$ cat src/rtl/screen_dump.sv
// Streams the character RAM to the UART transmitter in row-major order,
// showing non-printable bytes as '.' and ending every row with CR LF.
module screen_dump #(
    parameter int COLS        = 50,
    parameter int ROWS        = 15,
    parameter int ADDR_W      = 12,
    parameter int HOLD_CYCLES = 2
) (
    input  logic              clk,
    input  logic              reset,
    input  logic              start,
    output logic              busy,
    output logic              done,
    output logic              ram_rd_en,
    output logic [ADDR_W-1:0] ram_rd_addr,
    input  logic [7:0]        ram_rd_data,
    output logic [7:0]        tx_data,
    output logic              tx_ready,
    input  logic              tx_busy
);
    localparam int COL_W  = (COLS > 1) ? $clog2(COLS) : 1;
    localparam int ROW_W  = (ROWS > 1) ? $clog2(ROWS) : 1;
    localparam int HOLD_W = (HOLD_CYCLES > 1) ? $clog2(HOLD_CYCLES) : 1;

    typedef enum logic [3:0] {
        IDLE, RD_REQ, RD_WAIT, SEND, HOLD, DRAIN, EOL_CR, EOL_LF, DONE
    } state_t;

    // Which byte of the row the current SEND/HOLD/DRAIN sequence carries.
    typedef enum logic [1:0] { PH_CELL, PH_CR, PH_LF } phase_t;

    state_t            state, state_next;
    phase_t            phase;
    logic [COL_W-1:0]  col;
    logic [ROW_W-1:0]  row;
    logic [HOLD_W-1:0] hold_cnt;
    logic              last_col, last_row, hold_done;
    logic [7:0]        cell_char;

    assign last_col  = (col == COL_W'(COLS - 1));
    assign last_row  = (row == ROW_W'(ROWS - 1));
    assign hold_done = (hold_cnt == HOLD_W'(HOLD_CYCLES - 1));
    assign cell_char = (ram_rd_data < 8'h20 || ram_rd_data >= 8'h7F) ? 8'h2E : ram_rd_data;

    // NOTE: sequential state uses <= so every register updates from the same pre-edge values.
    always_ff @(posedge clk) begin
        if (reset) state <= IDLE;
        else       state <= state_next;
    end

    // NOTE: every output and the next state get a default first, so no latch is inferred.
    always_comb begin
        state_next = state;
        busy       = (state != IDLE) && (state != DONE);
        done       = (state == DONE);
        ram_rd_en  = (state == RD_REQ);
        tx_ready   = (state == SEND);
        case (state)
            IDLE:    if (start) state_next = RD_REQ;
            RD_REQ:  state_next = RD_WAIT;
            RD_WAIT: state_next = SEND;
            SEND:    state_next = HOLD;
            HOLD:    if (hold_done) state_next = DRAIN;
            DRAIN: begin
                if (!tx_busy) begin
                    case (phase)
                        PH_CELL: state_next = last_col ? EOL_CR : RD_REQ;
                        PH_CR:   state_next = EOL_LF;
                        default: state_next = last_row ? DONE : RD_REQ;
                    endcase
                end
            end
            EOL_CR:  state_next = SEND;
            EOL_LF:  state_next = SEND;
            DONE:    state_next = IDLE;
            default: state_next = IDLE;
        endcase
    end

    always_ff @(posedge clk) begin
        if (reset) begin
            phase       <= PH_CELL;
            col         <= '0;
            row         <= '0;
            hold_cnt    <= '0;
            ram_rd_addr <= '0;
            tx_data     <= '0;
        end else begin
            case (state)
                IDLE: begin
                    if (start) begin
                        phase       <= PH_CELL;
                        col         <= '0;
                        row         <= '0;
                        ram_rd_addr <= '0;
                    end
                end
                RD_WAIT: tx_data  <= cell_char;
                EOL_CR:  tx_data  <= 8'h0D;
                EOL_LF:  tx_data  <= 8'h0A;
                SEND:    hold_cnt <= '0;
                HOLD:    hold_cnt <= hold_cnt + 1'b1;
                DRAIN: begin
                    if (!tx_busy) begin
                        case (phase)
                            PH_CELL: begin
                                if (last_col) begin
                                    phase <= PH_CR;
                                end else begin
                                    col         <= col + 1'b1;
                                    ram_rd_addr <= ram_rd_addr + 1'b1;
                                end
                            end
                            PH_CR: phase <= PH_LF;
                            default: begin
                                if (!last_row) begin
                                    phase       <= PH_CELL;
                                    row         <= row + 1'b1;
                                    col         <= '0;
                                    ram_rd_addr <= ram_rd_addr + 1'b1;
                                end
                            end
                        endcase
                    end
                end
                default: ;
            endcase
        end
    end
endmodule

$ cat config.mk
export PLATFORM = ihp-sg13g2
export DESIGN_NAME = screen_dump
export DESIGN_NICKNAME = d
export VERILOG_FILES = /design/src/rtl/screen_dump.sv
export SDC_FILE = /design/constraint.sdc
export NUM_CORES = 1
export LEC_CHECK = 0
export BUFFER_PORTS_ARGS = -buffer_cell sg13g2_buf_2
export CAP_MARGIN = 20
export CORE_UTILIZATION = 35
export DETAILED_ROUTE_END_ITERATION = 10
export PLACE_DENSITY = 0.56
export SLEW_MARGIN = 30
export SYNTH_ARGS = -nofsm -noshare
export SYNTH_HDL_FRONTEND = slang
export SYNTH_SLANG_ARGS = --single-unit
$ cat constraint.sdc
create_clock -name clk -period 3.25 [get_ports clk]
set_input_delay 0.1625 -clock clk [delete_from_list [all_inputs] [get_ports clk]]
set_output_delay 0.1625 -clock clk [all_outputs]
set_load 0.005 [all_outputs]
==> results of run 1 <==
per-stage QoR:
stage	setup slack (ps)	utilization, %	total power, uW	hold WS, ps	cell area, um^2
after floorplan	2030	-	738	244	4350
after CTS	1500	41.2	993	105	4690
after global routing	1320	41.2	1030	96.5	4690
final	1500	41.2	981	120	4690
after detailed placement	1520	39.9	777	289	4540
after global placement	1610	39.9	777	287	4540
sequential cells by signal (all words and copies together) (netlist names):
register,flops
ram_rd_addr,12
hold_cnt,1
tx_data,7
col,6
row,4
phase,2
state,4
layout by cell type, fill, tap and decap left out, types with 13 or more instances in the layout:
cell type  count
a21oi_1       15
nor2_1        30
and2_1        13
inv_1         17
o21ai_1       22
buf_2         34
nand3_1       13
buf_1         14
dfrbpq_1      36
tiehi         36
nand2_1       16
per-layer routing:
layer | vias to the layer above | wire [um] | global-route usage, %
Metal5 | - | 0 | 0
Metal4 | 0 | 113 | 0
Metal3 | 30 | 3040 | 7.86
Metal2 | 831 | 4140 | 13.7
Metal1 | 1092 | - | -
logic make-up after synthesis:
family	share of synthesized area, %
xor+xnor	0.709
buf+inv	7.13
other cells	0.354
simple gates	30.3
flops	43.1
mux	3.59
compound gates	14.9
final timing paths:
kind	slack [ps]	from	end	cells past startpoint
setup / recovery	1500	col[0]$_SDFFE_PP0P_	ram_rd_addr[11]$_SDFFE_PP0P_	7
hold reg to reg	300	tx_data[1]$_SDFFE_PP0P_	tx_data[1]$_SDFFE_PP0P_	2
hold / removal	120	ram_rd_data[3]	tx_data[3]$_SDFFE_PP0P_	3
setup reg to reg	1500	col[0]$_SDFFE_PP0P_	ram_rd_addr[11]$_SDFFE_PP0P_	7
final cells by class:
| class | instances | share of cell area [%] |
|---|---|---|
| tie | 37 | 5.73 |
| timing repair buffer | 48 | 8.74 |
| multi-input combinational | 201 | 43.2 |
| inverter | 13 | 1.51 |
| clock inverter | 4 | 0.464 |
| sequential | 36 | 37.6 |
| clock buffer | 9 | 2.79 |
critical path, cell delays in order, from the launching register on:
cell	delay, ps
dfrbpq_1	230
nor2b_2	150
nand4_1	190
a221oi_1	410
buf_1	250
buf_1	180
nor4_1	90
mux2_1	140
power breakdown:
group / switching (uW) / total (uW) / internal (uW)
logic: 86.1 / 136 / 50.0
clock network: 106 / 212 / 105
registers: 10.2 / 633 / 623
==> results_tabular.tex, run 1 <==
\begin{tabular}{lr}
\hline
Metric & Value \\
\hline
\multicolumn{2}{l}{\textbf{STA}} \\
Number of setup violations in the final report & 0 \\
Part of the cycle the worst path needs & a little over half \\
Number of max-fanout violations in the final report & 0 \\
Setup tns final & 0 ps \\
Achievable Freq & 572 MHz \\
Clock skew after layout & 8.22 ps \\
Final hold violations & 0 \\
Slew @ Worst Pin & between 400 and 500 ps \\
Tmin final & approximately 1700 ps \\
Final max-slew violation count & 0 \\
Headroom to the max-slew limit & between 80\% and 90\% \\
RSZ-0062 raised after global routing & no \\
\multicolumn{2}{l}{\textbf{Global route}} \\
Maximum number of pins on one net before global-route repair & 9 \\
Combined global-route utilization of all metal layers & around 5.2\% \\
Global route overflow & 0 \\
Wire length of the first global-routing pass & 12.1 mm \\
Initial antenna violation count & 0 \\
Vias in the first global route & around 2100 \\
\multicolumn{2}{l}{\textbf{Synthesis}} \\
Top cell types by occurrence after synthesis & dfrbpq\_1 (36), nor2\_1 (30), o21ai\_1 (22), nand2\_1 (16), a21oi\_1 (15) \\
Area leader, netlist & dfrbpq\_1 \\
Primary FF master, synth & dfrbpq\_1 \\
Sequential share of the synthesized area & a little over two fifths \\
Number of distinct standard cells referenced by the synthesized netlist & 38 \\
Main area contributors after synthesis & dfrbpq\_1 (43\%), nor2\_1 (5.3\%), o21ai\_1 (4.9\%) \\
Number of cells produced by synthesis & roughly 270 \\
Number of warnings printed during yosys synthesis & 1 \\
Share of Yosys cell area claimed by the top area cell type & between 40\% and 50\% \\
Count leader, synth & dfrbpq\_1 \\
Synth Register Bits & 36 \\
Syn Std Cell Area & 0.00410 mm\^{}2 \\
Mean post-synth cell area & $\sim$15 um\^{}2 \\
\multicolumn{2}{l}{\textbf{Finish}} \\
Area overhead of the layout relative to synthesis & 14.5\% \\
Number of fill cells in the layout & about 740 \\
FF/Latch Area & around 0.0018 mm\^{}2 \\
Area occupied by multi-input gates & a little over 0.002 mm\^{}2 \\
Post-layout nets & 358 \\
Non-filler cells in the finished layout & roughly 350 \\
Total inserted antenna cells & 0 \\
Layout cell share with drive strength beyond 1 & around 16\% \\
\multicolumn{2}{l}{\textbf{Route}} \\
Average wire per cell in the routed design & 21.0 um \\
DRC Markers & 0 \\
Total routed wirelength & 7.29 mm \\
Via total after detailed routing & 1953 \\
DRC marker count from the first detailed-route iteration & 178 \\
Vias per std cell & around 5.6 \\
Antenna Violating Nets Remaining & 0 \\
Pre-antenna DRT Iters & 4 \\
\multicolumn{2}{l}{\textbf{Floorplanning}} \\
Number of tap cells inserted & 0 \\
Boundary pin count & 36 \\
Die Width & 143 um \\
Die area & a little over 0.02 mm\^{}2 \\
Number of placement rows & 28 \\
Floorplan die height & $\sim$140 um \\
Area of the placeable core & about 0.011 mm\^{}2 \\
Starting density of the core & 36.0\% \\
\multicolumn{2}{l}{\textbf{Placed design}} \\
HPWL reported at the end of detailed placement & $\sim$5.6 mm \\
Port Buffers & 34 \\
Number of placed cells counting well taps & $\sim$340 \\
Routability cong. & approximately 0.45 \\
\multicolumn{2}{l}{\textbf{Setup path}} \\
Endpoint type of the worst setup path & flip-flop \\
Critical path arrival & 1860 ps \\
Worst EP required & roughly 3400 ps \\
Startpoint Class & flip-flop \\
Crit path max fanout & 8 \\
Crit Path Class & reg2reg \\
\multicolumn{2}{l}{\textbf{Clocking}} \\
CTS tree & built \\
Hold-fix buffers at CTS & 0 \\
CTS clk-pin slew, worst paths & about 40 ps \\
CTS H-Tree Depth & 3 \\
Count of buffers added by post-CTS timing repair for setup & 0 \\
Clock network latency to the later pin of the worst-skew pair & 230 ps \\
Maximum count of clock buffers along a single path & 2 \\
Number of buffers inserted during clock tree synthesis & 9 \\
Cell chosen for the clock root & buf\_4 \\
Clk sinks & 36 \\
Post-CTS sizing & 0 \\
\multicolumn{2}{l}{\textbf{Power}} \\
Power density cells & between 200 and 250 mW/mm\^{}2 \\
Leak pwr & about 0.43 uW \\
Worst supply voltage drop on vdd & between 1500 and 2000 uV \\
\multicolumn{2}{l}{\textbf{Worst hold path}} \\
Type of the tightest min-delay check & in2reg \\
\multicolumn{2}{l}{\textbf{Flow run}} \\
Max Cap Viol & 0 \\
\multicolumn{2}{l}{\textbf{Run status}} \\
Run status & completed \\
\hline
\end{tabular}
No activity file was read; power rests on OpenSTA's default activity.
==> run 2: changes to the inputs <==
ABC_AREA = 1   (was not set)
PLACE_DENSITY = 0.58   (was 0.56)
clock period = 1.45 ns   (was 3.25 ns; I/O delays follow)
==> run 2 against run 1 <==
  * Setup slack lost 1400 ps
  * Count of clock-buffer cells in the layout unchanged
  * Critical path depth grew 4
  * Sequential cell count unchanged
  * Utilization up 3.2 points
  * Maximum frequency up 31%
  * First-iteration DRC count shrank 26%
  * Synthesized cell count decreased by 0.38%
  * Largest power group unchanged
  * Highest routed layer is now Metal5
==> results_tabular.tex, run 2 <==
\begin{tabular}{lr}
\hline
Metric & Value \\
\hline
\multicolumn{2}{l}{\textbf{Setup path}} \\
Endpoint type of the worst setup path & flip-flop \\
Crit path max fanout & 8 (unchanged) \\
Crit Path Class & reg2reg \\
CP Buf/Inv Count & 4 (+2) \\
Startpoint Class & flip-flop \\
CP delay by family, top & simple AND/OR/NAND/NOR gates \\
Critical path arrival & 1430 ps (-430 ps) \\
Max incr delay on CP & 210 ps (-200 ps) \\
Critical path's slowest cell & dfrbpq\_1 \\
Cell-by-cell listing of the critical path & inv\_2, nor2\_2, nand2\_2, buf\_2, nor2\_2, nand3\_1, nand3\_1, buf\_8, buf\_1, a21oi\_1, nor3\_1 \\
Worst EP required & 1550 ps (-1810 ps) \\
Register-to-register setup slack & 120 ps (-1380 ps) \\
\multicolumn{2}{l}{\textbf{Route}} \\
Vias per std cell & 5.13 (-8.7\%) \\
Antenna Violating Nets Remaining & 0 (unchanged) \\
Average wire per cell in the routed design & 18.4 um (-12\%) \\
Via total after detailed routing & 1825 (-6.6\%) \\
DRC marker count from the first detailed-route iteration & 131 (-26\%) \\
Pre-antenna DRT Iters & 4 (unchanged) \\
Total routed wirelength & 6.55 mm (-10\%) \\
DRC Markers & 0 (unchanged) \\
\multicolumn{2}{l}{\textbf{Finish}} \\
Final design utilization & 44.4\% (+3.2 points) \\
Total inserted antenna cells & 0 (unchanged) \\
Area overhead of the layout relative to synthesis & 21.2\% \\
Non-filler cells in the finished layout & 356 (+2.3\%) \\
Post-Layout Inst Area & 0.00444 mm\^{}2 (-5.3\%) \\
Largest regs & ram\_rd\_addr x12, tx\_data x7, col x6 \\
Layout cell share with drive strength beyond 1 & 17.4\% (+1.6 points) \\
Most common cell after layout, fill and taps aside & inv\_1 \\
Commonest cells after routing, fill and taps aside & inv\_1 (44), nor2\_1 (43), dfrbpq\_1 (36), tiehi (36), buf\_2 (36) \\
Largest register FFs & 12 (unchanged) \\
Number of fill cells in the layout & 659 (-11\%) \\
Largest reg by FF count & ram\_rd\_addr \\
Post-layout nets & 366 (+2.2\%) \\
\multicolumn{2}{l}{\textbf{STA}} \\
Final max-slew violation count & 0 (unchanged) \\
Clock skew after layout & 4.40 ps (-3.82 ps) \\
Number of max-fanout violations in the final report & 0 (unchanged) \\
Final worst-path setup slack & 120 ps (-1380 ps) \\
Headroom to the max-slew limit & 90.3\% (+7.4 points) \\
Part of the cycle the worst path needs & 91.7\% (+38 points) \\
RSZ-0062 raised after global routing & yes \\
Achievable Freq & 752 MHz (+31\%) \\
Number of setup violations in the final report & 0 (unchanged) \\
Tmin final & 1330 ps (-418 ps) \\
Final hold violations & 0 (unchanged) \\
Slew @ Worst Pin & 243 ps (-186 ps) \\
\multicolumn{2}{l}{\textbf{Clocking}} \\
CTS tree & built \\
Maximum count of clock buffers along a single path & 2 (unchanged) \\
Cell chosen for the clock root & buf\_4 \\
Clock network latency to the later pin of the worst-skew pair & 230 ps (about the same) \\
CTS H-Tree Depth & 3 (unchanged) \\
Hold-fix buffers at CTS & 0 (unchanged) \\
CTS clk-pin slew, worst paths & 40 ps (about the same) \\
Clk sinks & 36 (unchanged) \\
Number of buffers inserted during clock tree synthesis & 9 (unchanged) \\
\multicolumn{2}{l}{\textbf{Placed design}} \\
HPWL reported at the end of detailed placement & 5.24 mm (-6.5\%) \\
Number of placed cells counting well taps & 342 (+2.1\%) \\
Place WS & 85.2 ps (-1430 ps) \\
Port Buffers & 34 (unchanged) \\
Placed Instance Area & 0.00427 mm\^{}2 (-5.9\%) \\
Routability cong. & 0.469 (+3.9\%) \\
\multicolumn{2}{l}{\textbf{Synthesis}} \\
Synth Register Bits & 36 (unchanged) \\
Mean post-synth cell area & 13.8 um\^{}2 (-10\%) \\
Number of cells produced by synthesis & 265 (-0.38\%) \\
Primary FF master, synth & dfrbpq\_1 \\
Sequential share of the synthesized area & 48.1\% (+5.1 points) \\
Count leader, synth & nor2\_1 \\
Number of distinct standard cells referenced by the synthesized netlist & 28 (-26\%) \\
Share of Yosys cell area claimed by the top area cell type & 48.1\% (+5.1 points) \\
Area leader, netlist & dfrbpq\_1 \\
Main area contributors after synthesis & dfrbpq\_1 (48\%), nor2\_1 (8.7\%), nand2\_1 (6.9\%) \\
Syn Std Cell Area & 0.00367 mm\^{}2 (-11\%) \\
Top cell types by occurrence after synthesis & nor2\_1 (44), inv\_1 (40), dfrbpq\_1 (36), nand2\_1 (35) \\
Number of warnings printed during yosys synthesis & 1 (unchanged) \\
\multicolumn{2}{l}{\textbf{Power}} \\
Power density cells & 696 mW/mm\^{}2 (+230\%) \\
Worst supply voltage drop on vdd & 6410 uV (+280\%) \\
Total Power Consumption & 3090 uW (+220\%) \\
Leak pwr & 0.356 uW (-17\%) \\
\multicolumn{2}{l}{\textbf{Flow run}} \\
Max Cap Viol & 0 (unchanged) \\
\multicolumn{2}{l}{\textbf{Global route}} \\
Vias in the first global route & 1887 (-9.3\%) \\
Busiest layer in global routing & Metal2 \\
Global route overflow & 0 (unchanged) \\
Global Route Metal2 Usage & 12.4\% (-1.4 points) \\
Combined global-route utilization of all metal layers & 4.97\% (-0.27 points) \\
Metal3 track demand over resource in global routing & 7.92\% (+0.057 points) \\
Wire length of the first global-routing pass & 10.5 mm (-13\%) \\
Initial antenna violation count & 0 (unchanged) \\
Fraction of Metal4 tracks used by global routing & 0.147\% (+0.15 points) \\
Maximum number of pins on one net before global-route repair & 9 (unchanged) \\
\multicolumn{2}{l}{\textbf{Worst hold path}} \\
Type of the tightest min-delay check & in2reg \\
\multicolumn{2}{l}{\textbf{Floorplanning}} \\
Die Width & 137 um (-4.1\%) \\
Die area & 0.0189 mm\^{}2 (-8.0\%) \\
Starting density of the core & 36.6\% (+0.66 points) \\
Area of the placeable core & 0.0100 mm\^{}2 (-12\%) \\
Number of tap cells inserted & 0 (unchanged) \\
Floorplan die height & 137 um (-4.1\%) \\
Number of placement rows & 26 (-7.1\%) \\
Boundary pin count & 36 (unchanged) \\
\multicolumn{2}{l}{\textbf{Run status}} \\
Run status & completed \\
\hline
\end{tabular}
==> run 2: cell types whose count changed after synthesis, moves of 6 or more <==
cell      before  now
o21ai_1       22   13
nor3_1         8   21
nand2_1       16   35
nor2_1        30   44
mux2_1         7    0
a21oi_1       15   21
inv_1         13   40
and2_1        13    1
nand2b_1       9    1
==> run 2: logic make-up (layout without fill, tap and decap cells) <==
logic type	after synthesis	after routing	synth area share [%]
AOI/OAI and AO/OA	38	38	9.60
xor gates and xnor gates	4	4	1.58
buffers and inverters	47	103	8.17
DFF	36	36	48.1
other	2	37	0.396
and+or+nand+nor	138	138	32.1
==> run 2: layout make-up <==
type	count	area, um^2	share of cell area, %
Clock buffer	9	131	2.94
Clock inverter	4	21.8	0.490
Inverter	42	232	5.23
Multi-Input combinational cell	180	1600	35.9
Sequential cell	36	1760	39.7
Tie cell	37	269	6.04
Timing Repair Buffer	48	430	9.68
==> run 2: final timing paths <==
check                                            from                      end  cells past startpoint
worst max register to register  state[2]$_SDFFE_PP0P_      col[4]$_SDFFE_PP0P_                     11
worst max-delay path            state[2]$_SDFFE_PP0P_      col[4]$_SDFFE_PP0P_                     11
worst min register to register    col[4]$_SDFFE_PP0P_      col[4]$_SDFFE_PP0P_                      2
worst min-delay path                            reset  tx_data[2]$_SDFFE_PP0P_                      2
==> run 2: power breakdown <==
part / total [uW] / switching (uW) / internal, uW
sequential: 1620 / 67.6 / 1550
clock: 468 / 233 / 235
combinational: 1010 / 615 / 390
==> run 2: through the flow <==
step	setup TNS, ps	hold slack [ps]
floorplan	0	131
global placement	0	274
detailed placement	0	270
CTS	0	23.0
global route	-75.8	17.9
finish	0	30.6
==> run 2: what timing repair did <==
item                                    CTS  global route
gates resized for setup                   0             4
setup buffers                             0             1
endpoints found under the setup margin    0            15
==> run 2: layer usage <==
metal   wire length, um  vias to the layer above
Metal4              116                        3
Metal5               19                        -
Metal2             3570                      773
Metal1                -                     1026
Metal3             2840                       23
==> run 3: changes to the inputs <==
ABC_AREA = not set   (was 1)
PLACE_DENSITY = 0.53   (was 0.58)
==> run 3 against run 2 <==
  * Register-to-register slack improved by 50 ps
  * Maximum frequency rose by 3.6%
  * Die area rose by 8.7%
  * Utilization fell by 2.4 points
==> results_tabular.tex, run 3 (synthesis results as in run 1) <==
\begin{tabular}{lr}
\hline
Metric & Value \\
\hline
\multicolumn{2}{l}{\textbf{Run status}} \\
Run status & completed \\
\multicolumn{2}{l}{\textbf{Finish}} \\
Post-layout nets & 370 (+1.1\%) \\
Largest register FFs & 12 (unchanged) \\
Largest regs & ram\_rd\_addr x12, tx\_data x7, col x6 \\
Non-filler cells in the finished layout & 360 (+1.1\%) \\
Most common cell after layout, fill and taps aside & buf\_2 \\
Layout cell share with drive strength beyond 1 & 16.4\% (-1.0 points) \\
Largest reg by FF count & ram\_rd\_addr \\
Post-Layout Inst Area & 0.00478 mm\^{}2 (+7.7\%) \\
Number of fill cells in the layout & 734 (+11\%) \\
Commonest cells after routing, fill and taps aside & buf\_2 (38), dfrbpq\_1 (36), tiehi (36), nor2\_1 (30) \\
Area overhead of the layout relative to synthesis & 16.8\% \\
Total inserted antenna cells & 0 (unchanged) \\
\multicolumn{2}{l}{\textbf{Worst hold path}} \\
Type of the tightest min-delay check & in2reg \\
\multicolumn{2}{l}{\textbf{Clocking}} \\
Post-CTS sizing & 0 (unchanged) \\
Maximum count of clock buffers along a single path & 2 (unchanged) \\
Number of buffers inserted during clock tree synthesis & 9 (unchanged) \\
CTS clk-pin slew, worst paths & 40 ps (about the same) \\
Clk sinks & 36 (unchanged) \\
Cell chosen for the clock root & buf\_4 \\
CTS tree & built \\
CTS H-Tree Depth & 3 (unchanged) \\
Count of buffers added by post-CTS timing repair for setup & 0 (unchanged) \\
Hold-fix buffers at CTS & 0 (unchanged) \\
Clock network latency to the later pin of the worst-skew pair & 220 ps (about the same) \\
\multicolumn{2}{l}{\textbf{Route}} \\
Total routed wirelength & 7.43 mm (+13\%) \\
Pre-antenna DRT Iters & 4 (unchanged) \\
Vias per std cell & 5.63 (+9.7\%) \\
Antenna Violating Nets Remaining & 0 (unchanged) \\
DRC Markers & 0 (unchanged) \\
Average wire per cell in the routed design & 20.6 um (+12\%) \\
DRC marker count from the first detailed-route iteration & 150 (+15\%) \\
Via total after detailed routing & 2025 (+11\%) \\
\multicolumn{2}{l}{\textbf{Global route}} \\
Metal3 track demand over resource in global routing & 8.69\% (+0.77 points) \\
Wire length of the first global-routing pass & 12.2 mm (+17\%) \\
Fraction of Metal4 tracks used by global routing & 0\% (-0.15 points) \\
Global route overflow & 0 (unchanged) \\
Combined global-route utilization of all metal layers & 5.29\% (+0.33 points) \\
Vias in the first global route & 2106 (+12\%) \\
Global Route Metal2 Usage & 12.9\% (+0.58 points) \\
Busiest layer in global routing & Metal2 \\
Maximum number of pins on one net before global-route repair & 9 (unchanged) \\
Initial antenna violation count & 0 (unchanged) \\
\multicolumn{2}{l}{\textbf{Floorplanning}} \\
Die area & 0.0205 mm\^{}2 (+8.7\%) \\
Starting density of the core & 36.0\% (-0.66 points) \\
Die Width & 143 um (+4.2\%) \\
Floorplan die height & 143 um (+4.2\%) \\
Area of the placeable core & 0.0114 mm\^{}2 (+14\%) \\
Number of tap cells inserted & 0 (unchanged) \\
Number of placement rows & 28 (+7.7\%) \\
Boundary pin count & 36 (unchanged) \\
\multicolumn{2}{l}{\textbf{Placed design}} \\
HPWL reported at the end of detailed placement & 5.83 mm (+11\%) \\
Routability cong. & 0.458 (-2.4\%) \\
Placed Instance Area & 0.00462 mm\^{}2 (+8.2\%) \\
Number of placed cells counting well taps & 346 (+1.2\%) \\
Port Buffers & 34 (unchanged) \\
\multicolumn{2}{l}{\textbf{STA}} \\
Final hold violations & 0 (unchanged) \\
Achievable Freq & 779 MHz (+3.6\%) \\
Clock skew after layout & 5.11 ps (+0.708 ps) \\
RSZ-0062 raised after global routing & no \\
Headroom to the max-slew limit & 87.9\% (-2.4 points) \\
Number of max-fanout violations in the final report & 0 (unchanged) \\
Setup tns final & 0 ps (unchanged) \\
Number of setup violations in the final report & 0 (unchanged) \\
Final max-slew violation count & 0 (unchanged) \\
Tmin final & 1280 ps (-46.4 ps) \\
Part of the cycle the worst path needs & 88.5\% (-3.2 points) \\
Slew @ Worst Pin & 303 ps (+60.1 ps) \\
\multicolumn{2}{l}{\textbf{Setup path}} \\
Critical path arrival & 1390 ps (-40 ps) \\
Endpoint type of the worst setup path & flip-flop \\
Worst EP required & 1560 ps (about the same) \\
Crit path max fanout & 8 (unchanged) \\
Startpoint Class & flip-flop \\
Crit Path Class & reg2reg \\
\multicolumn{2}{l}{\textbf{Flow run}} \\
Max Cap Viol & 0 (unchanged) \\
\multicolumn{2}{l}{\textbf{Power}} \\
Power density cells & 462 mW/mm\^{}2 (-34\%) \\
Leak pwr & 0.423 uW (+19\%) \\
Worst supply voltage drop on vdd & 4830 uV (-25\%) \\
\hline
\end{tabular}
run 3: cell count changes in the layout (fill, tap and decap cells not counted), sizes merged, moves of 12 or more:
cell   delta
nand2    -21
buf      +12
inv      -29
nor3     -13
nor2     -18
and2     +12
run 3: path summary, 6_finish.rpt:
| path | slack [ps] | depth (start not counted) | from | end |
|---|---|---|---|---|
| worst max-delay path | 170 | 7 | col[0]$_SDFFE_PP0P_ | ram_rd_addr[6]$_SDFFE_PP0P_ |
| worst min-delay path | 30 | 2 | reset | phase[1]$_SDFFE_PP0P_ |
| worst max register to register | 170 | 7 | col[0]$_SDFFE_PP0P_ | ram_rd_addr[6]$_SDFFE_PP0P_ |
| worst min register to register | 290 | 2 | tx_data[1]$_SDFFE_PP0P_ | tx_data[1]$_SDFFE_PP0P_ |
run 3: power breakdown:
part | switching (uW) | internal (uW)
Sequential | 23.3 | 1400
Combinational | 196 | 123
Clock | 235 | 235
run 3: cell type report:
cell class	instances	area [um^2]	area share (%)
clock buffer	9	131	2.73
inverter	13	70.8	1.48
timing repair buffer	60	504	10.5
clock inverter	4	21.8	0.455
sequential	36	1760	36.9
multi-input combinational	201	2020	42.3
tie	37	269	5.61
run 3: worst max-delay path: stages (launching register included):
cell and delay [ps]:
dfrbpq_1 220, nor2b_2 140, nand4_1 160, a221oi_1 170, buf_2 130, buf_2 130, nor3_1 70, mux2_1 140
run 3: stage by stage:
stage / setup slack (ps) / hold WS (ps) / power, uW / util [%]
2_1_floorplan: 235 / 154 / 1650 / -
3_5_place_dp: 72.3 / 267 / 1760 / 40.6
5_1_grt: 41.5 / 18.1 / 2330 / 42.0
4_1_cts: 54.3 / 22.0 / 2240 / 42.0
3_3_place_gp: 133 / 267 / 1760 / 40.6
6_report: 166 / 31.3 / 2210 / 42.0
run 3: metal layers:
| metal | part of all wire, % | wire [um] | vias to the layer above |
|---|---|---|---|
| Metal1 | - | - | 1114 |
| Metal2 | 53 | 3930 | 881 |
| Metal3 | 45 | 3350 | 28 |
| Metal4 | 1.7 | 129 | 2 |
| Metal5 | 0.27 | 20 | - |
